This run uses the IHP SG13G2 PDK with a modified .lib file. The gates' delay, capacitance and power values were changed, so the results differ from those of the original IHP SG13G2. The other PDK files (.lef, .gds, wire RC) are unchanged.

**src/rtl/ay8913_pkg.sv**
```systemverilog
// Shared types and constants for the AY-3-891x bus writer: bus codes, FSM states, command word.
package ay8913_pkg;

    localparam logic [1:0] BUS_INACTIVE = 2'b00;
    localparam logic [1:0] BUS_READ     = 2'b01;
    localparam logic [1:0] BUS_WRITE    = 2'b10;
    localparam logic [1:0] BUS_LATCH    = 2'b11;

    localparam int unsigned ADDR_W = 4;
    localparam int unsigned DATA_W = 8;
    localparam int unsigned CMD_W  = ADDR_W + DATA_W;

    typedef enum logic [2:0] {
        ST_IDLE  = 3'd0,
        ST_ADDR  = 3'd1,
        ST_GAP_A = 3'd2,
        ST_DATA  = 3'd3,
        ST_GAP_D = 3'd4
    } state_t;

    // 12-bit command word {addr[3:0], data[7:0]}
    typedef struct packed {
        logic [ADDR_W-1:0] addr;
        logic [DATA_W-1:0] data;
    } cmd_t;

endpackage

```
**src/rtl/ay8913_bus_writer_if.sv**
```systemverilog
// Command port and PSG bus pins of the AY-3-891x bus writer.
interface ay8913_bus_writer_if
    import ay8913_pkg::*;
#(
    parameter int unsigned FIFO_DEPTH = 4
);
    localparam int unsigned LVL_W = $clog2(FIFO_DEPTH) + 1;

    logic              cmd_valid;
    logic              cmd_ready;
    logic [ADDR_W-1:0] cmd_addr;
    logic [DATA_W-1:0] cmd_data;
    logic              bdir;
    logic              bc1;
    logic [7:0]        da_out;
    logic              da_oe;
    logic              busy;
    logic [LVL_W-1:0]  fifo_level;

    modport master (
        output cmd_valid, cmd_addr, cmd_data,
        input  cmd_ready, bdir, bc1, da_out, da_oe, busy, fifo_level
    );

    modport slave (
        input  cmd_valid, cmd_addr, cmd_data,
        output cmd_ready, bdir, bc1, da_out, da_oe, busy, fifo_level
    );

endinterface

```
**src/rtl/ay8913_cmd_fifo.sv**
```systemverilog
// Synchronous command FIFO; full/empty/level are registered, head_c is the current read word.
module ay8913_cmd_fifo
    import ay8913_pkg::*;
#(
    parameter int unsigned DEPTH = 4
) (
    input  logic                       clk,
    input  logic                       rst,
    input  logic                       push,
    input  cmd_t                       push_data,
    input  logic                       pop,
    output cmd_t                       head_c,
    output logic                       full,
    output logic                       empty,
    output logic [$clog2(DEPTH):0]     level
);
    localparam int unsigned PTR_W = $clog2(DEPTH);
    localparam int unsigned LVL_W = PTR_W + 1;

    cmd_t             mem [DEPTH];
    logic [PTR_W-1:0] wr_ptr;
    logic [PTR_W-1:0] rd_ptr;
    logic [LVL_W-1:0] level_n;
    logic             do_push;
    logic             do_pop;

    assign do_push = push & ~full;
    assign do_pop  = pop & ~empty;
    assign head_c  = mem[rd_ptr];

    always_comb begin
        level_n = level;
        if (do_push && !do_pop) begin
            level_n = level + LVL_W'(1);
        end else if (!do_push && do_pop) begin
            level_n = level - LVL_W'(1);
        end
    end

    // Pointers wrap naturally because DEPTH is a power of two
    always_ff @(posedge clk or posedge rst) begin
        if (rst) begin
            wr_ptr <= '0;
            rd_ptr <= '0;
            level  <= '0;
            full   <= 1'b0;
            empty  <= 1'b1;
        end else begin
            if (do_push) wr_ptr <= wr_ptr + PTR_W'(1);
            if (do_pop)  rd_ptr <= rd_ptr + PTR_W'(1);
            level <= level_n;
            full  <= (level_n == LVL_W'(DEPTH));
            empty <= (level_n == '0);
        end
    end

    always_ff @(posedge clk) begin
        if (do_push) mem[wr_ptr] <= push_data;
    end

endmodule

```
**src/rtl/ay8913_bus_writer.sv**
```systemverilog
// Write-only AY-3-891x bus initiator: buffers (register, value) commands and replays them
// as LATCH/WRITE bus phases, optionally skipping the latch when the register is unchanged.
module ay8913_bus_writer
    import ay8913_pkg::*;
#(
    parameter int unsigned FIFO_DEPTH  = 4,
    parameter int unsigned HOLD_CYCLES = 2,
    parameter int unsigned GAP_CYCLES  = 1,
    parameter int unsigned ADDR_CACHE  = 1
) (
    input  logic              clk,
    input  logic              rst,
    ay8913_bus_writer_if.slave bus
);
    localparam int unsigned LVL_W   = $clog2(FIFO_DEPTH) + 1;
    localparam int unsigned CNT_MAX = (HOLD_CYCLES > GAP_CYCLES) ? HOLD_CYCLES : GAP_CYCLES;
    localparam int unsigned CNT_W   = (CNT_MAX > 1) ? $clog2(CNT_MAX) : 1;
    localparam logic [CNT_W-1:0] HOLD_LD = CNT_W'(HOLD_CYCLES - 1);
    localparam logic [CNT_W-1:0] GAP_LD  = CNT_W'(GAP_CYCLES - 1);

    state_t            state, state_n;
    logic [CNT_W-1:0]  cnt, cnt_n;
    logic [ADDR_W-1:0] cur_addr, cur_addr_n;
    logic [DATA_W-1:0] cur_data, cur_data_n;
    logic [ADDR_W-1:0] last_addr, last_addr_n;
    logic              cache_vld, cache_vld_n;
    logic [1:0]        code_q, code_n;
    logic [7:0]        da_q, da_n;
    logic              oe_q, oe_n;
    logic              busy_q, busy_n;
    logic              start;
    logic              pop;
    logic              hit_c;

    cmd_t              head_c;
    cmd_t              push_word;
    logic              fifo_full;
    logic              fifo_empty;
    logic [LVL_W-1:0]  fifo_level;

    assign push_word.addr = bus.cmd_addr;
    assign push_word.data = bus.cmd_data;

    ay8913_cmd_fifo #(.DEPTH(FIFO_DEPTH)) u_fifo (
        .clk       (clk),
        .rst       (rst),
        .push      (bus.cmd_valid),
        .push_data (push_word),
        .pop       (pop),
        .head_c    (head_c),
        .full      (fifo_full),
        .empty     (fifo_empty),
        .level     (fifo_level)
    );

    assign hit_c = (ADDR_CACHE != 0) && cache_vld && (head_c.addr == last_addr);

    // Next state plus bus decode of the current state; the decode is registered,
    // so the pins show each state one cycle after the state register enters it.
    always_comb begin
        state_n     = state;
        cnt_n       = cnt;
        cur_addr_n  = cur_addr;
        cur_data_n  = cur_data;
        last_addr_n = last_addr;
        cache_vld_n = cache_vld;
        code_n      = BUS_INACTIVE;
        da_n        = da_q;
        oe_n        = 1'b1;
        busy_n      = (state != ST_IDLE) || !fifo_empty;
        start       = 1'b0;
        pop         = 1'b0;

        case (state)
            ST_IDLE: begin
                oe_n  = 1'b0;
                start = !fifo_empty;
            end
            ST_ADDR: begin
                code_n = BUS_LATCH;
                da_n   = {4'h0, cur_addr};
                if (cnt == '0) begin
                    last_addr_n = cur_addr;
                    cache_vld_n = 1'b1;
                    state_n     = ST_GAP_A;
                    cnt_n       = GAP_LD;
                end else begin
                    cnt_n = cnt - CNT_W'(1);
                end
            end
            ST_GAP_A: begin
                if (cnt == '0) begin
                    state_n = ST_DATA;
                    cnt_n   = HOLD_LD;
                end else begin
                    cnt_n = cnt - CNT_W'(1);
                end
            end
            ST_DATA: begin
                code_n = BUS_WRITE;
                da_n   = cur_data;
                if (cnt == '0) begin
                    state_n = ST_GAP_D;
                    cnt_n   = GAP_LD;
                end else begin
                    cnt_n = cnt - CNT_W'(1);
                end
            end
            ST_GAP_D: begin
                if (cnt == '0) begin
                    start   = !fifo_empty;
                    state_n = ST_IDLE;
                end else begin
                    cnt_n = cnt - CNT_W'(1);
                end
            end
            default: begin
                oe_n    = 1'b0;
                state_n = ST_IDLE;
            end
        endcase

        // Pop the next command; overrides the IDLE fall-through for back-to-back replay
        if (start) begin
            pop        = 1'b1;
            cur_addr_n = head_c.addr;
            cur_data_n = head_c.data;
            state_n    = hit_c ? ST_DATA : ST_ADDR;
            cnt_n      = HOLD_LD;
        end
    end

    always_ff @(posedge clk or posedge rst) begin
        if (rst) begin
            state     <= ST_IDLE;
            cnt       <= '0;
            cur_addr  <= '0;
            cur_data  <= '0;
            last_addr <= '0;
            cache_vld <= 1'b0;
            code_q    <= BUS_INACTIVE;
            da_q      <= '0;
            oe_q      <= 1'b0;
            busy_q    <= 1'b0;
        end else begin
            state     <= state_n;
            cnt       <= cnt_n;
            cur_addr  <= cur_addr_n;
            cur_data  <= cur_data_n;
            last_addr <= last_addr_n;
            cache_vld <= cache_vld_n;
            code_q    <= code_n;
            da_q      <= da_n;
            oe_q      <= oe_n;
            busy_q    <= busy_n;
        end
    end

    assign bus.bdir       = code_q[1];
    assign bus.bc1        = code_q[0];
    assign bus.da_out     = da_q;
    assign bus.da_oe      = oe_q;
    assign bus.busy       = busy_q;
    assign bus.cmd_ready  = ~fifo_full;
    assign bus.fifo_level = fifo_level;

    // The PSG read code must never appear on the bus
    no_read_code: assert property (@(posedge clk) disable iff (rst) code_q != BUS_READ);

endmodule

```
**src/flat_wrapper.sv**
```systemverilog
// flat-port wrapper written by rule: the top's interface ports become plain ports
module ay8913_bus_writer_flat import ay8913_pkg::*;
#(
    parameter int unsigned FIFO_DEPTH  = 4,
    parameter int unsigned HOLD_CYCLES = 2,
    parameter int unsigned GAP_CYCLES  = 1,
    parameter int unsigned ADDR_CACHE  = 1
)
  (clk, rst, bus_cmd_valid, bus_cmd_addr, bus_cmd_data, bus_cmd_ready, bus_bdir, bus_bc1, bus_da_out, bus_da_oe, bus_busy, bus_fifo_level);
  ay8913_bus_writer_if #(.FIFO_DEPTH(FIFO_DEPTH)) bus_i ();
  input  logic clk;
  input  logic rst;
  input wire logic [$bits(bus_i.cmd_valid)-1:0] bus_cmd_valid;
  input wire logic [$bits(bus_i.cmd_addr)-1:0] bus_cmd_addr;
  input wire logic [$bits(bus_i.cmd_data)-1:0] bus_cmd_data;
  output wire logic [$bits(bus_i.cmd_ready)-1:0] bus_cmd_ready;
  output wire logic [$bits(bus_i.bdir)-1:0] bus_bdir;
  output wire logic [$bits(bus_i.bc1)-1:0] bus_bc1;
  output wire logic [$bits(bus_i.da_out)-1:0] bus_da_out;
  output wire logic [$bits(bus_i.da_oe)-1:0] bus_da_oe;
  output wire logic [$bits(bus_i.busy)-1:0] bus_busy;
  output wire logic [$bits(bus_i.fifo_level)-1:0] bus_fifo_level;
  assign bus_i.cmd_valid = bus_cmd_valid;
  assign bus_i.cmd_addr = bus_cmd_addr;
  assign bus_i.cmd_data = bus_cmd_data;
  assign bus_cmd_ready = bus_i.cmd_ready;
  assign bus_bdir = bus_i.bdir;
  assign bus_bc1 = bus_i.bc1;
  assign bus_da_out = bus_i.da_out;
  assign bus_da_oe = bus_i.da_oe;
  assign bus_busy = bus_i.busy;
  assign bus_fifo_level = bus_i.fifo_level;
  ay8913_bus_writer #(.FIFO_DEPTH(FIFO_DEPTH), .HOLD_CYCLES(HOLD_CYCLES), .GAP_CYCLES(GAP_CYCLES), .ADDR_CACHE(ADDR_CACHE)) u_core (.clk(clk), .rst(rst), .bus(bus_i));
endmodule
```
**config.mk**
```make
export PLATFORM = ihp-sg13g2
export DESIGN_NAME = ay8913_bus_writer_flat
export DESIGN_NICKNAME = d
export VERILOG_FILES = /design/src/rtl/ay8913_pkg.sv /design/src/rtl/ay8913_bus_writer_if.sv /design/src/rtl/ay8913_cmd_fifo.sv /design/src/rtl/ay8913_bus_writer.sv /design/src/flat_wrapper.sv
export SDC_FILE = /design/constraint.sdc
export NUM_CORES = 1
export LEC_CHECK = 0
export BUFFER_PORTS_ARGS = -buffer_cell sg13g2_buf_4
export CORE_AREA = 22 22 150 153
export CTS_CLUSTER_DIAMETER = 50
export DETAILED_ROUTE_END_ITERATION = 12
export DIE_AREA = 0 0 172 175
export LIB_FILES = /design/modified/sg13g2_stdcell_typ_1p20V_25C.lib
export PLACE_DENSITY = 0.72
export SLEW_MARGIN = 20
export SYNTH_ARGS = -nofsm -noshare
export SYNTH_HDL_FRONTEND = slang
export SYNTH_SLANG_ARGS = --single-unit
```
**constraint.sdc**
```tcl
create_clock -name clk -period 1.18 [get_ports clk]
set_input_delay 0.118 -clock clk [delete_from_list [all_inputs] [get_ports clk]]
set_output_delay 0.118 -clock clk [all_outputs]
set_load 0.02 [all_outputs]
```
**ihp-sg13g2_excerpts/config.mk**
```make
# Some lines of ihp-sg13g2/config.mk
# A value set with ?= is a default, which the design's own settings replace.
export DONT_USE_CELLS += \
sg13g2_lgcp_1 \
sg13g2_sighold \
sg13g2_slgcp_1 \
sg13g2_dfrbp_2
export MIN_ROUTING_LAYER    ?= Metal2
export MAX_ROUTING_LAYER    ?= Metal5
```
**ihp-sg13g2_excerpts/tech.lef**
```lef
# Some lines of ihp-sg13g2/lef/sg13g2_tech.lef
LAYER Metal2
  TYPE ROUTING ;
  DIRECTION VERTICAL ;
  PITCH 0.48 ;
  WIDTH 0.20 ;
END Metal2
LAYER Metal3
  TYPE ROUTING ;
  DIRECTION HORIZONTAL ;
  PITCH 0.42 ;
  WIDTH 0.20 ;
END Metal3
LAYER Metal4
  TYPE ROUTING ;
  DIRECTION VERTICAL ;
  PITCH 0.48 ;
  WIDTH 0.20 ;
END Metal4
LAYER Metal5
  TYPE ROUTING ;
  DIRECTION HORIZONTAL ;
  PITCH 0.42 ;
  WIDTH 0.20 ;
END Metal5
# Some lines of ihp-sg13g2/lef/sg13g2_stdcell.lef
SITE CoreSite
  CLASS CORE ;
  SIZE 0.48 BY 3.78 ;
END CoreSite
```
**ihp-sg13g2_excerpts/setRC.tcl**
```tcl
# Some lines of ihp-sg13g2/setRC.tcl
# Resistance in kohm and capacitance in pF, per um of wire. Final timing uses extracted values instead.
set_layer_rc -layer Metal2 -resistance 2.53519E-03 -capacitance 1.69121E-04
set_layer_rc -layer Metal3 -resistance 1.54329E-03 -capacitance 1.82832E-04
set_layer_rc -layer Metal4 -resistance 6.31424E-04 -capacitance 1.66454E-04
set_layer_rc -layer Metal5 -resistance 6.84051E-04 -capacitance 8.57431E-05
set_wire_rc -signal -resistance 2.07259E-03 -capacitance 1.73072E-04
set_wire_rc -clock -resistance 2.48603E-03 -capacitance 1.44812E-04
```
**ihp-sg13g2_excerpts/modified/cells.lib**
```liberty
/* modified .lib: these are not the original PDK's values */
/* Excerpt of the modified library that the flow read. It holds, for a selection of cell families,
   the type with the most instances after synthesis of run 1. It also covers part of the worst setup
   path after layout of run 1. Some of that path's arcs have their delay table, with only the index
   points near the path's slews and loads. Of an arc's conditions, only those that set its delay on
   the path are kept. The other tables are samples, cut to their first index points. Everything else
   is left out. */
/* /design/modified/sg13g2_stdcell_typ_1p20V_25C.lib (modified) */
library (sg13g2_stdcell_typ_1p20V_25C) {
  delay_model : table_lookup;
  capacitive_load_unit (1,pf);
  leakage_power_unit : "1pW";
  time_unit : "1ns";
  voltage_unit : "1V";
  input_threshold_pct_fall : 50;
  input_threshold_pct_rise : 50;
  nom_voltage : 1.2;
  output_threshold_pct_fall : 50;
  output_threshold_pct_rise : 50;
  slew_lower_threshold_pct_fall : 20;
  slew_lower_threshold_pct_rise : 20;
  slew_upper_threshold_pct_fall : 80;
  slew_upper_threshold_pct_rise : 80;
  power_lut_template (POWER_7x7ds1) {
    variable_1 : input_transition_time;
    variable_2 : total_output_net_capacitance;
  }
  lu_table_template (TIMING_DELAY_7x7ds1) {
    variable_1 : input_net_transition;
    variable_2 : total_output_net_capacitance;
  }
  power_lut_template (passive_POWER_7x1ds1) {
    variable_1 : input_transition_time;
  }
  cell (sg13g2_a21oi_1) {
    area : 9.072;
    cell_leakage_power : 167.136;
    pin (Y) {
      direction : "output";
      function : "!((A1*A2)+B1)";
      timing () {
        related_pin : "A1";
        timing_sense : negative_unate;
        timing_type : combinational;
        cell_rise (TIMING_DELAY_7x7ds1) {
          index_1 ("0.0966, 0.174, 0.3294");
          index_2 ("0.001, 0.0234, 0.039");
          values ( \
            "0.100254, 0.291404, 0.416234", \
            "0.119697, 0.329064, 0.455483", \
            "0.143853, 0.395479, 0.530192" \
          );
        }
      }
    }
    pin (A1) {
      direction : "input";
      capacitance : 0.00220016;
      rise_capacitance : 0.00217972;
      fall_capacitance : 0.0022206;
    }
    pin (A2) {
      direction : "input";
      capacitance : 0.00222613;
      rise_capacitance : 0.00225995;
      fall_capacitance : 0.00219231;
    }
    pin (B1) {
      direction : "input";
      capacitance : 0.00210115;
      rise_capacitance : 0.00215262;
      fall_capacitance : 0.00204969;
    }
  }
  cell (sg13g2_and3_1) {
    area : 12.7008;
    cell_leakage_power : 102.663;
    pin (X) {
      direction : "output";
      function : "(A*B*C)";
      timing () {
        related_pin : "A";
        timing_sense : positive_unate;
        timing_type : combinational;
        cell_rise (TIMING_DELAY_7x7ds1) {
          index_1 ("0.0186, 0.0966, 0.174");
          index_2 ("0.001, 0.0234, 0.039");
          values ( \
            "0.11777, 0.216815, 0.274407", \
            "0.159427, 0.259142, 0.31711", \
            "0.189752, 0.291478, 0.349475" \
          );
        }
      }
    }
    pin (A) {
      direction : "input";
      capacitance : 0.00200322;
      rise_capacitance : 0.00199759;
      fall_capacitance : 0.00200884;
    }
    pin (B) {
      direction : "input";
      capacitance : 0.00198638;
      rise_capacitance : 0.00201966;
      fall_capacitance : 0.00195311;
    }
    pin (C) {
      direction : "input";
      capacitance : 0.00199276;
      rise_capacitance : 0.00203552;
      fall_capacitance : 0.00195;
    }
  }
  cell (sg13g2_buf_4) {
    area : 14.5152;
    cell_leakage_power : 280.004;
    pin (X) {
      direction : "output";
      function : "A";
      timing () {
        related_pin : "A";
        timing_sense : positive_unate;
        timing_type : combinational;
        cell_rise (TIMING_DELAY_7x7ds1) {
          index_1 ("0.0186, 0.0966, 0.174");
          index_2 ("0.001, 0.0936, 0.156");
          values ( \
            "0.118341, 0.244608, 0.318125", \
            "0.187979, 0.316221, 0.389355", \
            "0.237255, 0.369628, 0.44248" \
          );
        }
      }
    }
    pin (A) {
      direction : "input";
      capacitance : 0.00322087;
      rise_capacitance : 0.0033575;
      fall_capacitance : 0.00308425;
    }
  }
  cell (sg13g2_dfrbpq_1) {
    area : 48.9888;
    cell_leakage_power : 745.353;
    pin (Q) {
      direction : "output";
      function : "IQ";
    }
    pin (CLK) {
      direction : "input";
      capacitance : 0.00252041;
      rise_capacitance : 0.00270211;
      fall_capacitance : 0.00230842;
      internal_power () {
        rise_power (passive_POWER_7x1ds1) {
          index_1 ("0.0186, 0.0966, 0.174");
          values ( \
            "0.0169016, 0.0163106, 0.016351" \
          );
        }
      }
    }
    pin (D) {
      direction : "input";
      capacitance : 0.00129185;
      rise_capacitance : 0.00128267;
      fall_capacitance : 0.00130105;
    }
    pin (RESET_B) {
      direction : "input";
      capacitance : 0.00462886;
      rise_capacitance : 0.0046379;
      fall_capacitance : 0.00462133;
    }
    ff (IQ,IQN) {
      clear : "RESET_B'";
      clocked_on : "CLK";
      next_state : "D";
    }
  }
  cell (sg13g2_dfrbpq_2) {
    area : 50.8032;
    pin (Q) {
      direction : "output";
      function : "IQ";
      timing () {
        related_pin : "CLK";
        timing_sense : non_unate;
        timing_type : rising_edge;
        cell_rise (TIMING_DELAY_7x7ds1) {
          index_1 ("0.0186, 0.0966");
          index_2 ("0.0468, 0.078");
          values ( \
            "0.239245, 0.282804", \
            "0.276785, 0.320311" \
          );
        }
      }
    }
    pin (CLK) {
      direction : "input";
      capacitance : 0.00252894;
      rise_capacitance : 0.00271095;
      fall_capacitance : 0.0023166;
    }
    pin (D) {
      direction : "input";
      capacitance : 0.00129518;
      rise_capacitance : 0.00128613;
      fall_capacitance : 0.00130425;
    }
    pin (RESET_B) {
      direction : "input";
      capacitance : 0.00466896;
      rise_capacitance : 0.00467838;
      fall_capacitance : 0.0046611;
    }
    ff (IQ,IQN) {
      clear : "RESET_B'";
      clocked_on : "CLK";
      next_state : "D";
    }
  }
  cell (sg13g2_inv_1) {
    area : 5.4432;
    cell_leakage_power : 78.124;
    pin (Y) {
      direction : "output";
      function : "!(A)";
      timing () {
        related_pin : "A";
        timing_sense : negative_unate;
        timing_type : combinational;
        cell_rise (TIMING_DELAY_7x7ds1) {
          index_1 ("0.0186, 0.0966, 0.174");
          index_2 ("0.001, 0.0234");
          values ( \
            "0.0193308, 0.0798031", \
            "0.0374434, 0.119736", \
            "0.0464917, 0.151368" \
          );
        }
      }
    }
    pin (A) {
      direction : "input";
      capacitance : 0.00209324;
      rise_capacitance : 0.00213102;
      fall_capacitance : 0.00205547;
    }
  }
  cell (sg13g2_mux2_1) {
    area : 18.144;
    cell_leakage_power : 263.583;
    pin (X) {
      direction : "output";
      function : "(!S*A0)+(S*A1)";
      internal_power () {
        related_pin : "S";
        rise_power (POWER_7x7ds1) {
          index_1 ("0.0186, 0.0966");
          index_2 ("0.001, 0.0234, 0.039");
          values ( \
            "0.010166, 0.0105923, 0.0106231", \
            "0.0100637, 0.0104683, 0.0105337" \
          );
        }
      }
    }
    pin (A0) {
      direction : "input";
      capacitance : 0.00275274;
      rise_capacitance : 0.00279478;
      fall_capacitance : 0.0027107;
    }
    pin (A1) {
      direction : "input";
      capacitance : 0.00285576;
      rise_capacitance : 0.00289763;
      fall_capacitance : 0.0028139;
    }
    pin (S) {
      direction : "input";
      capacitance : 0.00499981;
      rise_capacitance : 0.00504562;
      fall_capacitance : 0.00495399;
    }
  }
  cell (sg13g2_mux4_1) {
    area : 38.1024;
    pin (X) {
      direction : "output";
      function : "(A0*(!S0*!S1))+(A1*(S0*!S1))+(A2*(!S0*S1))+(A3*(S0*S1))";
      timing () {
        related_pin : "S0";
        timing_sense : negative_unate;
        timing_type : combinational;
        when : "(A2 * !A3 * S1)";
        cell_fall (TIMING_DELAY_7x7ds1) {
          index_1 ("0.0966, 0.174");
          index_2 ("0.001, 0.0234");
          values ( \
            "0.243805, 0.32784", \
            "0.270072, 0.354016" \
          );
        }
      }
    }
    pin (A0) {
      direction : "input";
      capacitance : 0.00275458;
      rise_capacitance : 0.00279762;
      fall_capacitance : 0.00271153;
    }
    pin (A1) {
      direction : "input";
      capacitance : 0.00273214;
      rise_capacitance : 0.00277254;
      fall_capacitance : 0.00269175;
    }
    pin (A2) {
      direction : "input";
      capacitance : 0.00275324;
      rise_capacitance : 0.00279457;
      fall_capacitance : 0.00271191;
    }
    pin (A3) {
      direction : "input";
      capacitance : 0.00281438;
      rise_capacitance : 0.00285456;
      fall_capacitance : 0.0027742;
    }
    pin (S0) {
      direction : "input";
      capacitance : 0.00816629;
      rise_capacitance : 0.00973235;
      fall_capacitance : 0.00660023;
    }
    pin (S1) {
      direction : "input";
      capacitance : 0.00496787;
      rise_capacitance : 0.00502257;
      fall_capacitance : 0.00491317;
    }
  }
  cell (sg13g2_nand2_1) {
    area : 7.2576;
    cell_leakage_power : 87.7452;
    pin (Y) {
      direction : "output";
      function : "!(A*B)";
    }
    pin (A) {
      direction : "input";
      capacitance : 0.00204901;
      rise_capacitance : 0.00207862;
      fall_capacitance : 0.0020194;
    }
    pin (B) {
      direction : "input";
      capacitance : 0.00211447;
      rise_capacitance : 0.00219818;
      fall_capacitance : 0.00203074;
    }
  }
  cell (sg13g2_nand4_1) {
    area : 10.8864;
    pin (Y) {
      direction : "output";
      function : "!(A*B*C*D)";
      timing () {
        related_pin : "A";
        timing_sense : negative_unate;
        timing_type : combinational;
        cell_fall (TIMING_DELAY_7x7ds1) {
          index_1 ("0.0966, 0.174, 0.3294");
          index_2 ("0.001, 0.0234, 0.039");
          values ( \
            "0.115764, 0.374606, 0.545526", \
            "0.141367, 0.420816, 0.592811", \
            "0.17801, 0.504325, 0.684878" \
          );
        }
      }
    }
    pin (A) {
      direction : "input";
      capacitance : 0.00203843;
      rise_capacitance : 0.00206075;
      fall_capacitance : 0.0020161;
    }
    pin (B) {
      direction : "input";
      capacitance : 0.00213734;
      rise_capacitance : 0.00220596;
      fall_capacitance : 0.00206872;
    }
    pin (C) {
      direction : "input";
      capacitance : 0.00215064;
      rise_capacitance : 0.00222828;
      fall_capacitance : 0.002073;
    }
    pin (D) {
      direction : "input";
      capacitance : 0.00212953;
      rise_capacitance : 0.0022161;
      fall_capacitance : 0.00204297;
    }
  }
  cell (sg13g2_nor2b_1) {
    area : 9.072;
    cell_leakage_power : 96.3909;
    pin (Y) {
      direction : "output";
      function : "!(A+!B_N)";
    }
    pin (A) {
      direction : "input";
      capacitance : 0.00283578;
      rise_capacitance : 0.00290746;
      fall_capacitance : 0.00276409;
    }
    pin (B_N) {
      direction : "input";
      capacitance : 0.00219795;
      rise_capacitance : 0.00222725;
      fall_capacitance : 0.00216867;
    }
  }
  cell (sg13g2_nor3_1) {
    area : 9.072;
    pin (Y) {
      direction : "output";
      function : "!(A+B+C)";
      timing () {
        related_pin : "C";
        timing_sense : negative_unate;
        timing_type : combinational;
        cell_rise (TIMING_DELAY_7x7ds1) {
          index_1 ("0.0186, 0.0966");
          index_2 ("0.001, 0.0234");
          values ( \
            "0.0478239, 0.222636", \
            "0.0695374, 0.248228" \
          );
        }
      }
    }
    pin (A) {
      direction : "input";
      capacitance : 0.00292065;
      rise_capacitance : 0.00288103;
      fall_capacitance : 0.00296027;
    }
    pin (B) {
      direction : "input";
      capacitance : 0.00293159;
      rise_capacitance : 0.00292227;
      fall_capacitance : 0.00294092;
    }
    pin (C) {
      direction : "input";
      capacitance : 0.0028118;
      rise_capacitance : 0.00288689;
      fall_capacitance : 0.0027367;
    }
  }
  cell (sg13g2_o21ai_1) {
    area : 9.072;
    cell_leakage_power : 163.366;
    pin (Y) {
      direction : "output";
      function : "!((A1+A2)*B1)";
      timing () {
        related_pin : "A1";
        timing_sense : negative_unate;
        timing_type : combinational;
        cell_rise (TIMING_DELAY_7x7ds1) {
          index_1 ("0.0186, 0.0966");
          index_2 ("0.001, 0.0234, 0.039");
          values ( \
            "0.107615, 0.360039, 0.532884", \
            "0.153511, 0.412212, 0.585512" \
          );
        }
      }
    }
    pin (A1) {
      direction : "input";
      capacitance : 0.00343898;
      rise_capacitance : 0.00353346;
      fall_capacitance : 0.0033445;
    }
    pin (A2) {
      direction : "input";
      capacitance : 0.00340741;
      rise_capacitance : 0.00359809;
      fall_capacitance : 0.00321673;
    }
    pin (B1) {
      direction : "input";
      capacitance : 0.00327382;
      rise_capacitance : 0.00336561;
      fall_capacitance : 0.00318203;
    }
  }
  cell (sg13g2_or2_1) {
    area : 9.072;
    cell_leakage_power : 82.7244;
    pin (X) {
      direction : "output";
      function : "(A+B)";
      timing () {
        related_pin : "A";
        timing_sense : positive_unate;
        timing_type : combinational;
        cell_rise (TIMING_DELAY_7x7ds1) {
          index_1 ("0.0186, 0.0966");
          index_2 ("0.001, 0.0234");
          values ( \
            "0.0952597, 0.206756", \
            "0.158066, 0.270447" \
          );
        }
      }
    }
    pin (A) {
      direction : "input";
      capacitance : 0.00170344;
      rise_capacitance : 0.00169692;
      fall_capacitance : 0.00170995;
    }
    pin (B) {
      direction : "input";
      capacitance : 0.00158501;
      rise_capacitance : 0.00162078;
      fall_capacitance : 0.00154924;
    }
  }
  cell (sg13g2_tiehi) {
    area : 7.2576;
    cell_leakage_power : 76.6473;
    pin (L_HI) {
      direction : "output";
      function : "1";
    }
  }
  cell (sg13g2_xnor2_1) {
    area : 14.5152;
    cell_leakage_power : 171.395;
    pin (Y) {
      direction : "output";
      function : "!(A^B)";
      internal_power () {
        related_pin : "B";
        rise_power (POWER_7x7ds1) {
          index_1 ("0.0186, 0.0966");
          index_2 ("0.001, 0.0234");
          values ( \
            "0.00763647, 0.00760474", \
            "0.00731277, 0.00746412" \
          );
        }
      }
    }
    pin (A) {
      direction : "input";
      capacitance : 0.00500339;
      rise_capacitance : 0.00503293;
      fall_capacitance : 0.00497385;
    }
    pin (B) {
      direction : "input";
      capacitance : 0.0045286;
      rise_capacitance : 0.00454755;
      fall_capacitance : 0.00450964;
    }
  }
  cell (sg13g2_xor2_1) {
    area : 14.5152;
    pin (X) {
      direction : "output";
      function : "(A^B)";
      timing () {
        related_pin : "B";
        timing_sense : positive_unate;
        timing_type : combinational;
        when : "!A";
        cell_fall (TIMING_DELAY_7x7ds1) {
          index_1 ("0.0186, 0.0966, 0.174");
          index_2 ("0.001, 0.0234");
          values ( \
            "0.13683, 0.23977", \
            "0.189581, 0.294962", \
            "0.225502, 0.333535" \
          );
        }
      }
    }
    pin (A) {
      direction : "input";
      capacitance : 0.00511329;
      rise_capacitance : 0.00517415;
      fall_capacitance : 0.00505242;
    }
    pin (B) {
      direction : "input";
      capacitance : 0.00457069;
      rise_capacitance : 0.00464293;
      fall_capacitance : 0.00449846;
    }
  }
}
```
The following results are with the modified .lib, not the original.
**Word level (Yosys, flattened, before mapping)**

Memory sizes are Yosys's and may differ from the RTL's.
Cells that the tools add are included.

- Bits of input ports: 15
- Flip-flop bits (word level): 42
- Word-level logic and storage cells: 74
- Memory bits (writable): 48
- Memories: 1

Memories:

| memory | words | width | read ports | clocked after memory_dff | write ports | line | RTL |
|---|---|---|---|---|---|---|---|
| u_core.u_fifo.mem | 4 | 12 | 1 | 0 | 1 | ay8913_cmd_fifo.sv:20 | `cmd_t mem [DEPTH];` |

- Mux-type cells: 21
- Add/sub/neg operators: 5
- Reductions and logical operators: 16
- Equality and inequality tests: 11
- Bitwise operators: 5

Operator list:

| operator | count |
|---|---|
| $mux 3 | 7 |
| $pmux 8 s2 | 1 |
| $pmux 3 s5 | 1 |
| $ne 3x3->1 const B | 4 |
| $mux 1 | 8 |
| $eq 3x2->1 const B | 2 |
| $eq 3x3->1 const B | 2 |
| $logic_not 3->1 | 2 |
| $reduce_bool 3->1 | 2 |
| $reduce_and 5->1 | 1 |
| $add 2x1->2 const B | 2 |
| $eq 4x4->1 | 1 |
| $pmux 1 s2 | 2 |
| $pmux 2 s2 | 1 |
| $reduce_or 4->1 | 1 |
| $add 3x1->3 const B | 1 |
| $eq 3x1->1 const B | 1 |
| $logic_and 1x1->1 | 3 |
| $logic_not 1->1 | 3 |
| $not 1->1 | 3 |
| $reduce_or 3->1 | 1 |
| $sub 3x1->3 const B | 1 |
| $and 1x1->1 | 2 |
| $mux 2 | 1 |
| 5 further kinds | 5 |

**Logic depth before layout (Yosys ltp)**

Gate-level depths: netlist of run 1.

- Depth after elaboration: 9
- Gate-level depth with buffers: 7
- Mapped depth without buffers: 5

**Modules after synthesis**

From an unflattened synthesis of run 1, not the netlist that was laid out.

- Cell total of the unflattened synthesis: 289
- Area, all modules: 7362.6 um^2

By module, submodules not included:

| module | area each (um^2) | cells each | instances |
|---|---|---|---|
| ay8913_cmd_fifo | 4693.7 | 163 | 1 |
| ay8913_bus_writer | 2668.9 | 126 | 1 |

**Worst setup path before layout of run 1**

No wires, ideal clock.

- Kind: register to register
- From: register u_core.cnt
- To: register u_core.u_fifo.level[0]
- Clock period less this slack: 1287 ps
- Path slack: -107 ps
- Cell stages (with the launch flop): 7
- Data arrival time: 1148 ps
- Path buffers: 2
- Setup time: 139 ps
- Cell sequence: dfrbpq_1 > buf_8 > nand2_2 > nand3_1 > buf_8 > xnor2_1 > xor2_1

- Longest elaborated chain between the ends: 7
- Elaborated cells on any way between the ends: 9
- Classes of those cells: mux (5); bitwise (1); reduce/logical (3)

Ends and longest elaborated chain:

| what | line | RTL |
|---|---|---|
| from (decl) | ay8913_bus_writer.sv:22 | `logic [CNT_W-1:0] cnt, cnt_n;` |
| from (signal assigned) | ay8913_bus_writer.sv:147 | `cnt <= cnt_n;` |
| $mux 1 * | ay8913_bus_writer.sv:110 | `if (cnt == '0) begin` |
| $pmux 1 s2 * | ay8913_bus_writer.sv:74 | `case (state)` |
| $mux 1 * | ay8913_bus_writer.sv:124 | `if (start) begin` |
| $and 1x1->1 * | ay8913_cmd_fifo.sv:28 | `assign do_pop = pop & ~empty;` |
| $logic_and 1x1->1 or $logic_not 1->1 (tied branches) | ay8913_cmd_fifo.sv:35, ay8913_cmd_fifo.sv:33 |  |
| $mux 3 or $logic_and 1x1->1 (tied branches) | ay8913_cmd_fifo.sv:35, ay8913_cmd_fifo.sv:33 |  |
| $mux 3 * | ay8913_cmd_fifo.sv:33 | `if (do_push && !do_pop) begin` |
| named net u_core.u_fifo.level_n[0] | ay8913_cmd_fifo.sv:23 | `logic [LVL_W-1:0] level_n;` |
| to (signal assigned) | ay8913_cmd_fifo.sv:51 | `level <= level_n;` |
| to (decl) | ay8913_cmd_fifo.sv:15 | `output logic [$clog2(DEPTH):0] level` |

The timed path passes the listed nets; every way through them passes the cells marked *.
A chain may end at the register's enable or synchronous reset.

**Worst setup path in the final report of run 1**

- From: register u_core.u_fifo.rd_ptr[0]
- To: register u_core.state[1]

- Longest elaborated chain between the ends: 5

Ends and longest elaborated chain:

| what | line | RTL |
|---|---|---|
| from (decl) | ay8913_cmd_fifo.sv:22 | `logic [PTR_W-1:0] rd_ptr;` |
| from (signal assigned) | ay8913_cmd_fifo.sv:50 | `if (do_pop) rd_ptr <= rd_ptr + PTR_W'(1);` |
| $mem_v2 4x12 | -- |  |
| $eq 4x4->1 | ay8913_bus_writer.sv:56 | `assign hit_c = (ADDR_CACHE != 0) && cache_vld && (head_c.addr == last_addr);` |
| $logic_and 1x1->1 | ay8913_bus_writer.sv:56 |  |
| $mux 2 | ay8913_bus_writer.sv:128 | `state_n = hit_c ? ST_DATA : ST_ADDR;` |
| $mux 3 | ay8913_bus_writer.sv:124 |  |
| to (signal assigned) | ay8913_bus_writer.sv:146 | `state <= state_n;` |
| to (decl) | ay8913_bus_writer.sv:21 | `state_t state, state_n;` |

No other way between the ends.

**The excerpt's cells in the synthesized netlist of run 1**

Instances and area:

| cell type | count | total area (um^2) |
|---|---|---|
| dfrbpq_1 | 90 | 4409.0 |
| mux2_1 | 66 | 1197.5 |
| mux4_1 | 12 | 457.2 |
| nor2b_1 | 11 | 99.8 |
| o21ai_1 | 11 | 99.8 |
| nand2_1 | 10 | 72.6 |
| inv_1 | 10 | 54.4 |
| xnor2_1 | 8 | 116.1 |
| a21oi_1 | 8 | 72.6 |
| buf_4 | 5 | 72.6 |
| xor2_1 | 5 | 72.6 |
| nor3_1 | 5 | 45.4 |
| and3_1 | 2 | 25.4 |
| nand4_1 | 1 | 10.9 |
| or2_1 | 1 | 9.1 |
| tiehi | 1 | 7.3 |
| other types (13) | 39 | 420.8 |
| all cells | 285 | 7243.0 |

**Slew, load and delay along the final worst setup path of run 1**

Extracted parasitics: loads include the wires, and delays are computed at the effective capacitance, not at the whole load.

- Kind: register to register
- Clock arrival at the launching flip-flop: 0.5687 ns

Arcs:

| cell type | timing arc | transitions | wire delay to the input (ns) | input slew (ns) | fanout | output load (pF) | arc delay (ns) | output arrival (ns) |
|---|---|---|---|---|---|---|---|---|
| dfrbpq_2 | CLK to Q | rise to rise | 0.0000 | 0.0631 | 7 | 0.0591 | 0.2762 | 0.8449 |
| mux4_1 | S0 to X | rise to fall | 0.0031 | 0.1264 | 2 | 0.0138 | 0.3016 | 1.1497 |
| xor2_1 | B to X | fall to fall | 0.0002 | 0.0746 | 1 | 0.0040 | 0.1886 | 1.3386 |
| nor3_1 | C to Y | fall to rise | 0.0000 | 0.0909 | 1 | 0.0069 | 0.1150 | 1.4535 |
| nand4_1 | A to Y | rise to fall | 0.0001 | 0.1119 | 1 | 0.0048 | 0.1651 | 1.6187 |
| a21oi_1 | A1 to Y | fall to rise | 0.0000 | 0.1389 | 1 | 0.0036 | 0.1345 | 1.7532 |

- Data arrival time: 1.7533 ns
- Required time: 1.6189 ns
- Path slack: -0.1344 ns

The following results are with the modified .lib, not the original.
==> summary.md, run 1 <==
| Metric | Value |
|---|---|
| ANT cells | 0 |
| Post-synth top flop | dfrbpq_1 |
| Power per Cell Area | 1771 nW/um^2 |
| Violated checks | hold timing, fanout limit, setup timing |
| GRT Total Usage | 5.123% |
| Post-synth top area share | 60.87% |
| DP HPWL | 7951 um |
| Clock tree buffer depth | 2 |
| Die Footprint | 30100 sq um |
| Mapped Avg Cell Area | 25.41 sq um |
| Multi-input gate area | 2556 sq um |
| P_leak | 657.2 nW |
| Row count | 34 |
| Fillers | 815 |
| Router iterations before antenna repair | 4 |
| Total grt overflow | 0 |
| WP data arrival | 1750 ps |
| Fmax | 0.7608 GHz |
| Logic pwr share | 27.8% |
| Ranking of synthesized cells by area | dfrbpq_1 61%, mux2_1 17%, mux4_1 6.3% |
| Average wire per standard cell | 24.45 um |
| Final #Nets | 460 |
| Worst-path clk slew | 60 ps |
| FF+latch count, synth | 90 |
| Worst path max stage delay | 300 ps |
| Syn Inst Count | 285 |
| Worst hold slack | -19.66 ps |
| Endpoints failing setup | 14 |
| Nature of the critical path startpoint | flop |
| Vias in the first global route | 2743 |
| Slowest cell on the critical path | mux4_1 |
| # Taps | 0 |
| Core Region | 16410 sq um |
| Peak VDD IR | 17.71 mV |
| Clock Power Share | 12.0% |
| Total wire length | 10980 um |
| Largest area contributor in the netlist | dfrbpq_1 |
| Seq/Total Area, Yosys | 60.87% |
| Worst Hold Class | in2reg |
| Status | complete, but fails checks |
| Synth cell count leaders | 90 x dfrbpq_1, 66 x mux2_1, 12 x mux4_1 |
| P_int | 13.87 mW |
| Initial core utilization | 44.14% |
| Period utilization | 111.4% |
| DR vias/cell | 5.557 |
| Sw Pwr | 2.761 mW |
| Worst-Margin Slew | 353.3 ps |
| TritonCTS clock tree | built |
| CTS sink cnt | 90 |
| Boundary pin count | 31 |
| Max-fanout violation count | 1 |
| Crit path kind | reg2reg |
| TritonCTS Buffers | 17 |
| Share of cells above drive strength 1 | 22.72% |
| Max-Slew Margin vs Limit | 85.91% |
| WP buf/inv | 0 |
| Synthesized area | 7243 sq um |
| Crit path capture type | flop |
| Largest net degree at the start of global routing | 17 |
| Top delay family on crit path | multiplexers |
| Setup TNS | -499.5 ps |
| Die width | 172 um |
| Area Growth Syn to Fin | 29.63% |
| Critical-path cell list | mux4_1 -> xor2_1 -> nor3_1 -> nand4_1 -> a21oi_1 |
| Iter 0 DRT Violations | 105 |
| Max_cap viols | 0 |
| I/O Buffers | 30 |
| Final RePlAce weighted congestion | 0.4730 |
| Worst-Skew Late Latency | 570 ps |
| Worst-path fanout max | 7 |
| Initial antenna violation count | 0 |
| Drt drc | 0 |
| Yosys cell types | 29 |
| Max Slew Vio Count | 0 |
| YS warnings | 1 |
| Layout Skew | 4.434 ps |
| CTS Hold Bufs | 13 |
| WP data required | 1620 ps |
| Min cycle time layout | 1314 ps |
| Die span in y | 175 um |
| CTS H-tree lvls | 4 |
| Fin worst setup slack | -134.4 ps |
| Total number of vias | 2495 |
| Global-route wire length before repair | 17490 um |
| Register share of total power | 60.1% |
| Sw Ratio | 16.60% |
| Root Driver | buf_4 |
| Hold violation total from the final report | 1 |
| RSZ-0062 raised after global routing | yes |
| Storage cell area | 4418 sq um |
| Post-DRT Antenna Nets | 0 |
| Top-count cell post-synth | dfrbpq_1 |
==> power by group through the flow <==
| stage | logic [mW] | registers [mW] | clock network [mW] |
|---|---|---|---|
| 3_3_place_gp | 3.73 | 10.1 | 0 |
| 6_report | 4.63 | 10.0 | 2.00 |
| 2_1_floorplan | 2.98 | 9.97 | 0 |
| 5_1_grt | 4.97 | 10.1 | 2.17 |
| 4_1_cts | 4.25 | 10.0 | 2.05 |
| 3_5_place_dp | 3.80 | 10.1 | 0 |
==> layout make-up <==
class | count | share of cell area [%]
multi-input combinational | 166 | 27.23
sequential | 90 | 47.05
inverter | 10 | 0.5990
tie | 48 | 3.710
clock buffer | 23 | 4.754
timing repair buffer | 112 | 16.66
==> tightest hold or removal path: cells and delay by family <==
family	cells	cell delay (ps)
AND/OR/NAND/NOR	2	180
XOR/XNOR	1	120
buffers and inverters	1	90
==> cells by family (layout without fill, tap and decap cells) <==
group | after synthesis | in the layout | share of synthesized area [%]
buffers and inverters | 28 | 145 | 4.083
AOI/OAI and AO/OA | 24 | 24 | 3.205
xor gates and xnor gates | 13 | 13 | 2.605
muxes | 78 | 78 | 22.85
other | 1 | 48 | 0.1002
DFF | 90 | 90 | 60.87
and+or+nand+nor | 51 | 51 | 6.288
==> path summary, 6_finish.rpt <==
check / start / end / slack, ps / depth (start not counted)
hold / removal: bus_cmd_valid / u_core.u_fifo.wr_ptr[1] / -20 / 4
max in group asynchronous: rst / u_core.bus.da_out[3] / 130 / 5
min in group asynchronous: rst / u_core.bus.da_out[5] / 520 / 3
setup / recovery: u_core.u_fifo.rd_ptr[0] / u_core.state[1] / -130 / 5
setup reg to reg: u_core.u_fifo.rd_ptr[0] / u_core.state[1] / -130 / 5
hold reg to reg: u_core.u_fifo.mem[0][9] / u_core.u_fifo.mem[0][9] / 330 / 1
==> flip-flops by register name, indices dropped and copies added (netlist names) <==
register / flops
u_core.u_fifo.rd_ptr: 2
u_core.cache_vld: 1
u_core.cur_addr: 4
u_core.bus.busy: 1
u_core.u_fifo.empty: 1
u_core.u_fifo.mem: 48
u_core.cur_data: 8
u_core.bus.da_out: 8
u_core.bus.da_oe: 1
u_core.last_addr: 4
u_core.u_fifo.level: 3
u_core.code_q: 2
u_core.cnt: 1
u_core.u_fifo.full: 1
u_core.state: 3
u_core.u_fifo.wr_ptr: 2
==> cell usage in the layout (no fill, tap or decap), drive strengths merged, types with 10 or more instances in the layout <==
cell and instances:
buf 122, dfrbpq 90, mux2 66, tiehi 48
dlygate4sd3 13, mux4 12, o21ai 11, nand2 11
nor2b 11, inv 10
==> metrics by stage <==
step | utilization (%) | instances | total power, mW | worst slack, ps | cell area (sq um)
after global placement | 50.12 | 402 | 13.81 | -213.3 | 8225
after global routing | 57.22 | 449 | 17.26 | -228.1 | 9390
after floorplan | - | 332 | 12.95 | -90.42 | 7637
final | 57.22 | 449 | 16.63 | -134.4 | 9390
after CTS | 55.61 | 442 | 16.30 | -161.9 | 9125
after detailed placement | 50.12 | 402 | 13.89 | -246.0 | 8225
==> metal layers <==
layer,GRT usage (%),vias up,wire length [um]
Metal2,11.87,1108,5863
Metal5,0,-,0
Metal1,-,1362,-
Metal3,8.897,25,5032
Metal4,0,0,80
==> what timing repair did <==
action                                  in CTS  in global routing
pin swaps                                    3                  4
resized for setup                           35                 28
endpoints found under the setup margin      57                 80
setup buffers                                5                  7
hold endpoints to repair                    52                  1
Note: power is estimated with default switching activity, not from simulation.
==> run 2: changes to the inputs <==
- GPL_TIMING_DRIVEN: default -> 0
- PLACE_DENSITY: 0.72 -> 0.73
The following results are with the modified .lib, not the original.
==> run 2 against run 1 <==
  * The run ends with fanout limit, setup timing unresolved
  * Routed wire length up 7.0%
  * Flip-flop and latch count is the same
  * First-iteration DRC count increased by 21%
  * Via count is 2.0% higher
  * Final cell count shrank 0.45%
  * Die area stayed put
  * Non-clock buffer count decreased by 2
  * Clock skew rose by 4.5 ps
  * Global-route usage is 0.44 points higher
  * Critical path type unchanged
  * Critical endpoint is now u_core.u_fifo.level[0]
  * Largest cell class unchanged
==> summary.md, run 2 (synthesized netlist as in run 1, its figures left out) <==
| Metric | Value |
|---|---|
| Crit path kind | reg2reg |
| Commonest non-fill, non-tap cell in the layout | dfrbpq_1 |
| Worst hold slack | 27.36 ps (+47.02 ps) |
| DP HPWL | 8310 um (+4.5%) |
| Nature of the critical path startpoint | flop |
| Boundary pin count | 31 (unchanged) |
| Iter 0 DRT Violations | 127 (+21%) |
| Drt drc | 0 (unchanged) |
| Die width | 172 um (unchanged) |
| Total number of vias | 2544 (+2.0%) |
| Worst-path clk slew | 70 ps (about the same) |
| Final RePlAce weighted congestion | 0.4746 (+0.34%) |
| CTS H-tree lvls | 4 (unchanged) |
| P_leak | 655.3 nW (-0.30%) |
| CTS sink cnt | 90 (unchanged) |
| Vias in the first global route | 2726 (-0.62%) |
| RSZ-0062 raised after global routing | yes |
| Initial core utilization | 44.14% (unchanged) |
| # Taps | 0 (unchanged) |
| WP data required | 1630 ps (about the same) |
| Status | complete, but fails checks |
| Register name with the most flops | u_core.u_fifo.mem |
| Commonest cells after routing, fill and taps aside | 82 x dfrbpq_1, 66 x mux2_1, 48 x tiehi |
| Fmax | 0.7325 GHz (-3.7%) |
| Worst-path fanout max | 8 (+1) |
| Total wire length | 11750 um (+7.0%) |
| Worst-Margin Slew | 371.9 ps (+18.63 ps) |
| Largest net degree at the start of global routing | 17 (unchanged) |
| Area Growth Syn to Fin | 32.34% |
| Period utilization | 115.7% (+4.3 points) |
| Max-Slew Margin vs Limit | 85.17% (-0.74 points) |
| Final #Nets | 458 (-0.43%) |
| Global-route wire length before repair | 18230 um (+4.2%) |
| Crit path capture type | flop |
| Largest register FFs | 48 (unchanged) |
| Initial antenna violation count | 0 (unchanged) |
| Max_cap viols | 0 (unchanged) |
| DR vias/cell | 5.691 (+2.4%) |
| Violated checks | fanout limit, setup timing |
| I/O Buffers | 30 (unchanged) |
| Die span in y | 175 um (unchanged) |
| Fin worst setup slack | -185.2 ps (-50.79 ps) |
| Worst-Skew Late Latency | 580 ps (about the same) |
| Layout Skew | 8.949 ps (+4.515 ps) |
| Post-DRT Antenna Nets | 0 (unchanged) |
| Average wire per standard cell | 26.28 um (+7.5%) |
| Router iterations before antenna repair | 4 (unchanged) |
| Endpoints failing setup | 42 (+28) |
| Hold violation total from the final report | 0 (-1) |
| ANT cells | 0 (unchanged) |
| Share of cells above drive strength 1 | 23.27% (+0.55 points) |
| Max Slew Vio Count | 0 (unchanged) |
| Worst Hold Class | in2async |
| Die Footprint | 30100 sq um (unchanged) |
| Peak VDD IR | 17.41 mV (-1.7%) |
| Fillers | 773 (-5.2%) |
| TritonCTS clock tree | built |
| GRT Total Usage | 5.564% (+0.44 points) |
| Row count | 34 (unchanged) |
| Core Region | 16410 sq um (unchanged) |
| Root Driver | buf_4 |
| TritonCTS Buffers | 17 (unchanged) |
| Total grt overflow | 0 (unchanged) |
| Setup TNS | -2908 ps (-2409 ps) |
| Min cycle time layout | 1365 ps (+50.79 ps) |
| Place WS | -1023 ps (-776.6 ps) |
| WP data arrival | 1810 ps (+60 ps) |
| Max-fanout violation count | 1 (unchanged) |
| Power per Cell Area | 1774 nW/um^2 (+0.14%) |
| Post-layout util | 58.41% (+1.2 points) |
| Clock tree buffer depth | 2 (unchanged) |
## run 2: cell types whose count changed in the layout (fill, tap and decap cells not counted), sizes merged
cell	previous run	this run
dlygate4sd3	13	12
buf	122	121
## run 2: per-layer routing
metal	GRT usage (%)	vias to the layer above	wire (um)
Metal5	0	-	0
Metal4	0.1650	0	149
Metal3	8.826	24	5233
Metal2	13.79	1145	6363
Metal1	-	1375	-
## run 2: final cells by class
type / instances / area, sq um / share of cell area, %
timing repair buffer: 99 / 1542 / 16.09
clock buffer: 23 / 446.3 / 4.656
multi-input combinational: 166 / 2556 / 26.67
sequential: 90 / 4424 / 46.15
inverter: 10 / 56.25 / 0.5868
tie: 48 / 348.4 / 3.634
buffer: 11 / 212.3 / 2.215
## run 2: worst max-delay path, stage by stage, from the launching register on
cell,delay (ps)
dfrbpq_2,210
nor2_2,60
nand3_1,160
buf_8,200
buf_16,140
xnor2_1,210
xor2_1,250
## run 2: where the power goes
| part | internal (mW) | total [mW] | switching (mW) |
|---|---|---|---|
| logic | 3.39 | 5.03 | 1.65 |
| clock network | 1.31 | 2.02 | 0.708 |
| registers | 9.42 | 9.95 | 0.529 |
| total | 14.1 | 17.0 | 2.88 |
## run 2: path summary, 6_finish.rpt
path,startpoint,to,slack (ps),cells past startpoint
worst max-delay path,u_core.state[0],u_core.u_fifo.level[0],-190,6
worst min-delay path,rst,u_core.cur_data[6],30,3
worst max register to register,u_core.state[0],u_core.u_fifo.level[0],-190,6
worst min register to register,u_core.cur_data[4],u_core.cur_data[4],330,1
max in group asynchronous,rst,u_core.bus.busy,250,5
min in group clk,bus_cmd_valid,u_core.u_fifo.wr_ptr[1],40,5
## run 2: stage by stage
stage	total power [mW]	instances	cell area, sq um
after floorplan	12.95	332	7637
after global placement	13.83	362	8072
after detailed placement	14.12	383	8225
after CTS	16.88	439	9439
after global routing	17.60	447	9585
final	17.00	447	9585
## run 2: repair_timing
item / CTS / global route
endpoints found under the hold margin: 49 / 0
pin swaps: 8 / 8
hold buffers: 12 / 0
resized for setup: 68 / 16
endpoints found under the setup margin: 81 / 69
setup buffers: 27 / 10
==> run 3: changes to the inputs <==
- CORE_AREA: 22 22 150 153 -> 18 18 146 149
- DIE_AREA: 0 0 172 175 -> 0 0 164 167
The following results are with the modified .lib, not the original.
==> run 3 against run 2 <==
  * Clock skew down 3.9 ps
  * Fmax decreased by 5.2%
  * Global-route usage grew 0.63 points
  * Final area up 1.0%
  * Sequential share of layout area down 0.48 points
  * Sequential power hardly changed
  * The run still ends with fanout limit, setup timing unresolved
  * Register-to-register slack lost 70 ps
  * Non-clock buffer count grew 9
  * Largest cell class unchanged
  * Combinational power rose by 4%
  * Setup slack got worse by 75 ps
  * Critical path type unchanged
  * Worst hold slack improved by 48 ps
==> summary.md, run 3 (synthesized netlist as in run 1, its figures left out) <==
| Metric | Value |
|---|---|
| Commonest cells after routing, fill and taps aside | 83 x dfrbpq_1, 66 x mux2_1, 48 x tiehi |
| Worst hold slack | 75.68 ps (+48.32 ps) |
| RSZ-0062 raised after global routing | yes |
| ANT cells | 0 (unchanged) |
| TritonCTS clock tree | built |
| Crit path kind | reg2reg |
| Hold violation total from the final report | 0 (unchanged) |
| Violated checks | fanout limit, setup timing |
| Wire length on Metal4 | 117 um (-21%) |
| P_int | 14.26 mW (+0.99%) |
| Power per Cell Area | 1774 nW/um^2 (about the same) |
| CTS sink cnt | 90 (unchanged) |
| Total number of vias | 2601 (+2.2%) |
| P_leak | 641.2 nW (-2.1%) |
| Post-DRT Antenna Nets | 0 (unchanged) |
| Placed insts | 383 (unchanged) |
| Commonest non-fill, non-tap cell in the layout | dfrbpq_1 |
| Status | complete, but fails checks |
| Post-layout util | 59.00% (+0.59 points) |
| Area Growth Syn to Fin | 33.67% |
| I/O Buffers | 30 (unchanged) |
| WP data arrival | 1870 ps (+60 ps) |
| Final #Nets | 467 (+2.0%) |
| GRT Total Usage | 6.195% (+0.63 points) |
| Vias in the first global route | 2798 (+2.6%) |
| Average wire per standard cell | 26.03 um (-0.95%) |
| Place WS | -981.6 ps (+41.05 ps) |
| Total wire length | 11870 um (+1.0%) |
| Final RePlAce weighted congestion | 0.4566 (-3.8%) |
| DP HPWL | 8293 um (-0.21%) |
| Period utilization | 122.0% (+6.4 points) |
| Boundary pin count | 31 (unchanged) |
| Initial antenna violation count | 0 (unchanged) |
| Max Slew Vio Count | 0 (unchanged) |
| Router iterations before antenna repair | 4 (unchanged) |
| Iter 0 DRT Violations | 96 (-24%) |
| Largest register FFs | 48 (unchanged) |
| Fin worst setup slack | -260.1 ps (-74.94 ps) |
| Worst Hold Class | in2async |
| Initial core utilization | 44.14% (unchanged) |
| Register share of total power | 58.0% (-0.5 points) |
| Worst-path clk slew | 60 ps (about the same) |
| Setup slack, reg-to-reg | -260 ps (-70 ps) |
| TritonCTS Buffers | 17 (unchanged) |
| Clock tree buffer depth | 2 (unchanged) |
| Core Region | 16410 sq um (unchanged) |
| Crit path capture type | flop |
| Die span in y | 167 um (-4.6%) |
| DR vias/cell | 5.704 (+0.22%) |
| WP data required | 1610 ps (-20 ps) |
| Fmax | 0.6944 GHz (-5.2%) |
| Drt drc | 0 (unchanged) |
| Total grt overflow | 0 (unchanged) |
| Logic pwr share | 30.3% (+0.7 points) |
| Sw Pwr | 2.913 mW (+1.0%) |
| CP endpoint | u_core.u_fifo.empty |
| Register name with the most flops | u_core.u_fifo.mem |
| Min cycle time layout | 1440 ps (+74.94 ps) |
| Global-route wire length before repair | 18850 um (+3.4%) |
| Worst-Margin Slew | 366.2 ps (-5.679 ps) |
| Non-filler cells in the finished layout | 456 (+2.0%) |
| Max-Slew Margin vs Limit | 85.39% (+0.23 points) |
| R2r endpoint | u_core.u_fifo.empty |
| Endpoints failing setup | 41 (-2.4%) |
| CTS H-tree lvls | 4 (unchanged) |
| Row count | 34 (unchanged) |
| Peak VDD IR | 14.07 mV (-19%) |
| DRT Metal2 WL | 6622 um (+4.1%) |
| Share of cells above drive strength 1 | 23.68% (+0.42 points) |
| Root Driver | buf_4 |
| Max_cap viols | 0 (unchanged) |
| # Taps | 0 (unchanged) |
| FF-to-FF path depth | 7 (+1) |
| Worst-Skew Late Latency | 570 ps (about the same) |
| DR WL Metal3 | 5126 um (-2.0%) |
| Max-fanout violation count | 1 (unchanged) |
| Largest net degree at the start of global routing | 17 (unchanged) |
| Clock Power Share | 11.7% (-0.2 points) |
| Layout Skew | 5.097 ps (-3.851 ps) |
| Nature of the critical path startpoint | flop |
| Die Footprint | 27390 sq um (-9.0%) |
| CP startpoint | u_core.state[2] |
| Reg2reg start | u_core.state[2] |
| Worst-path fanout max | 8 (unchanged) |
| Die width | 164 um (-4.7%) |
| Sw Ratio | 16.96% (about the same) |
-- run 3: metal layers --
metal   track usage [%]  part of all wire, %  vias up
Metal1                -                    -     1389
Metal2            15.80                   56     1179
Metal4                0                 0.99        4
Metal3            9.591                   43       29
Metal5                0                0.017        -
-- run 3: layout make-up --
class                           instances  area [sq um]
Fill cell                             787          6728
Multi-Input combinational cell        166          2569
Clock buffer                           23         446.3
Buffer                                 10         212.3
Timing Repair Buffer                  109          1624
Inverter                               10         59.88
Sequential cell                        90          4422
Tie cell                               48         348.4
-- run 3: worst min-delay path by stage --
stage                                         from                  endpoint  slack (ps)  cells after the start
after global routing                           rst        u_core.cur_data[6]          80                      3
final                                          rst        u_core.cur_data[6]          80                      3
after CTS                                      rst        u_core.cur_data[6]          70                      3
after global placement    u_core.u_fifo.mem[2][10]  u_core.u_fifo.mem[2][10]         310                      1
after floorplan                    bus_cmd_data[0]   u_core.u_fifo.mem[2][0]         250                      1
after detailed placement        u_core.cur_data[4]        u_core.cur_data[4]         310                      1
-- run 3: critical path: stages, from the launching register on --
cell and delay (ps):
dfrbpq_2 210, nand2_2 60, nand3_1 170, buf_8 210, buf_16 140, xnor2_1 230
nor3_1 150, a22oi_1 130
-- run 3: what timing repair did --
| item | CTS | global route |
|---|---|---|
| hold buffers | 12 | 0 |
| cloned | 0 | 0 |
| pin swaps | 7 | 7 |
| endpoints found under the setup margin | 80 | 78 |
| hold endpoints to repair | 48 | 0 |
| setup buffers | 33 | 13 |
| gates resized for setup | 75 | 15 |
-- run 3: power groups by stage --
stage	Combinational, mW	Sequential (mW)	Clock (mW)
final	5.21	9.96	2.01
after global routing	5.58	10.1	2.19
after CTS	4.96	9.96	2.05
after detailed placement	4.05	10.1	0
after global placement	3.83	10.0	0
after floorplan	2.98	9.97	0
-- run 3: per-stage QoR --
stage	cell area, sq um	power [mW]	TNS (ps)
2_1_floorplan	7637	12.95	-361.5
3_3_place_gp	8072	13.84	-16350
3_5_place_dp	8225	14.10	-50460
4_1_cts	9509	16.97	-3472
5_1_grt	9682	17.85	-8025
6_report	9682	17.17	-2831
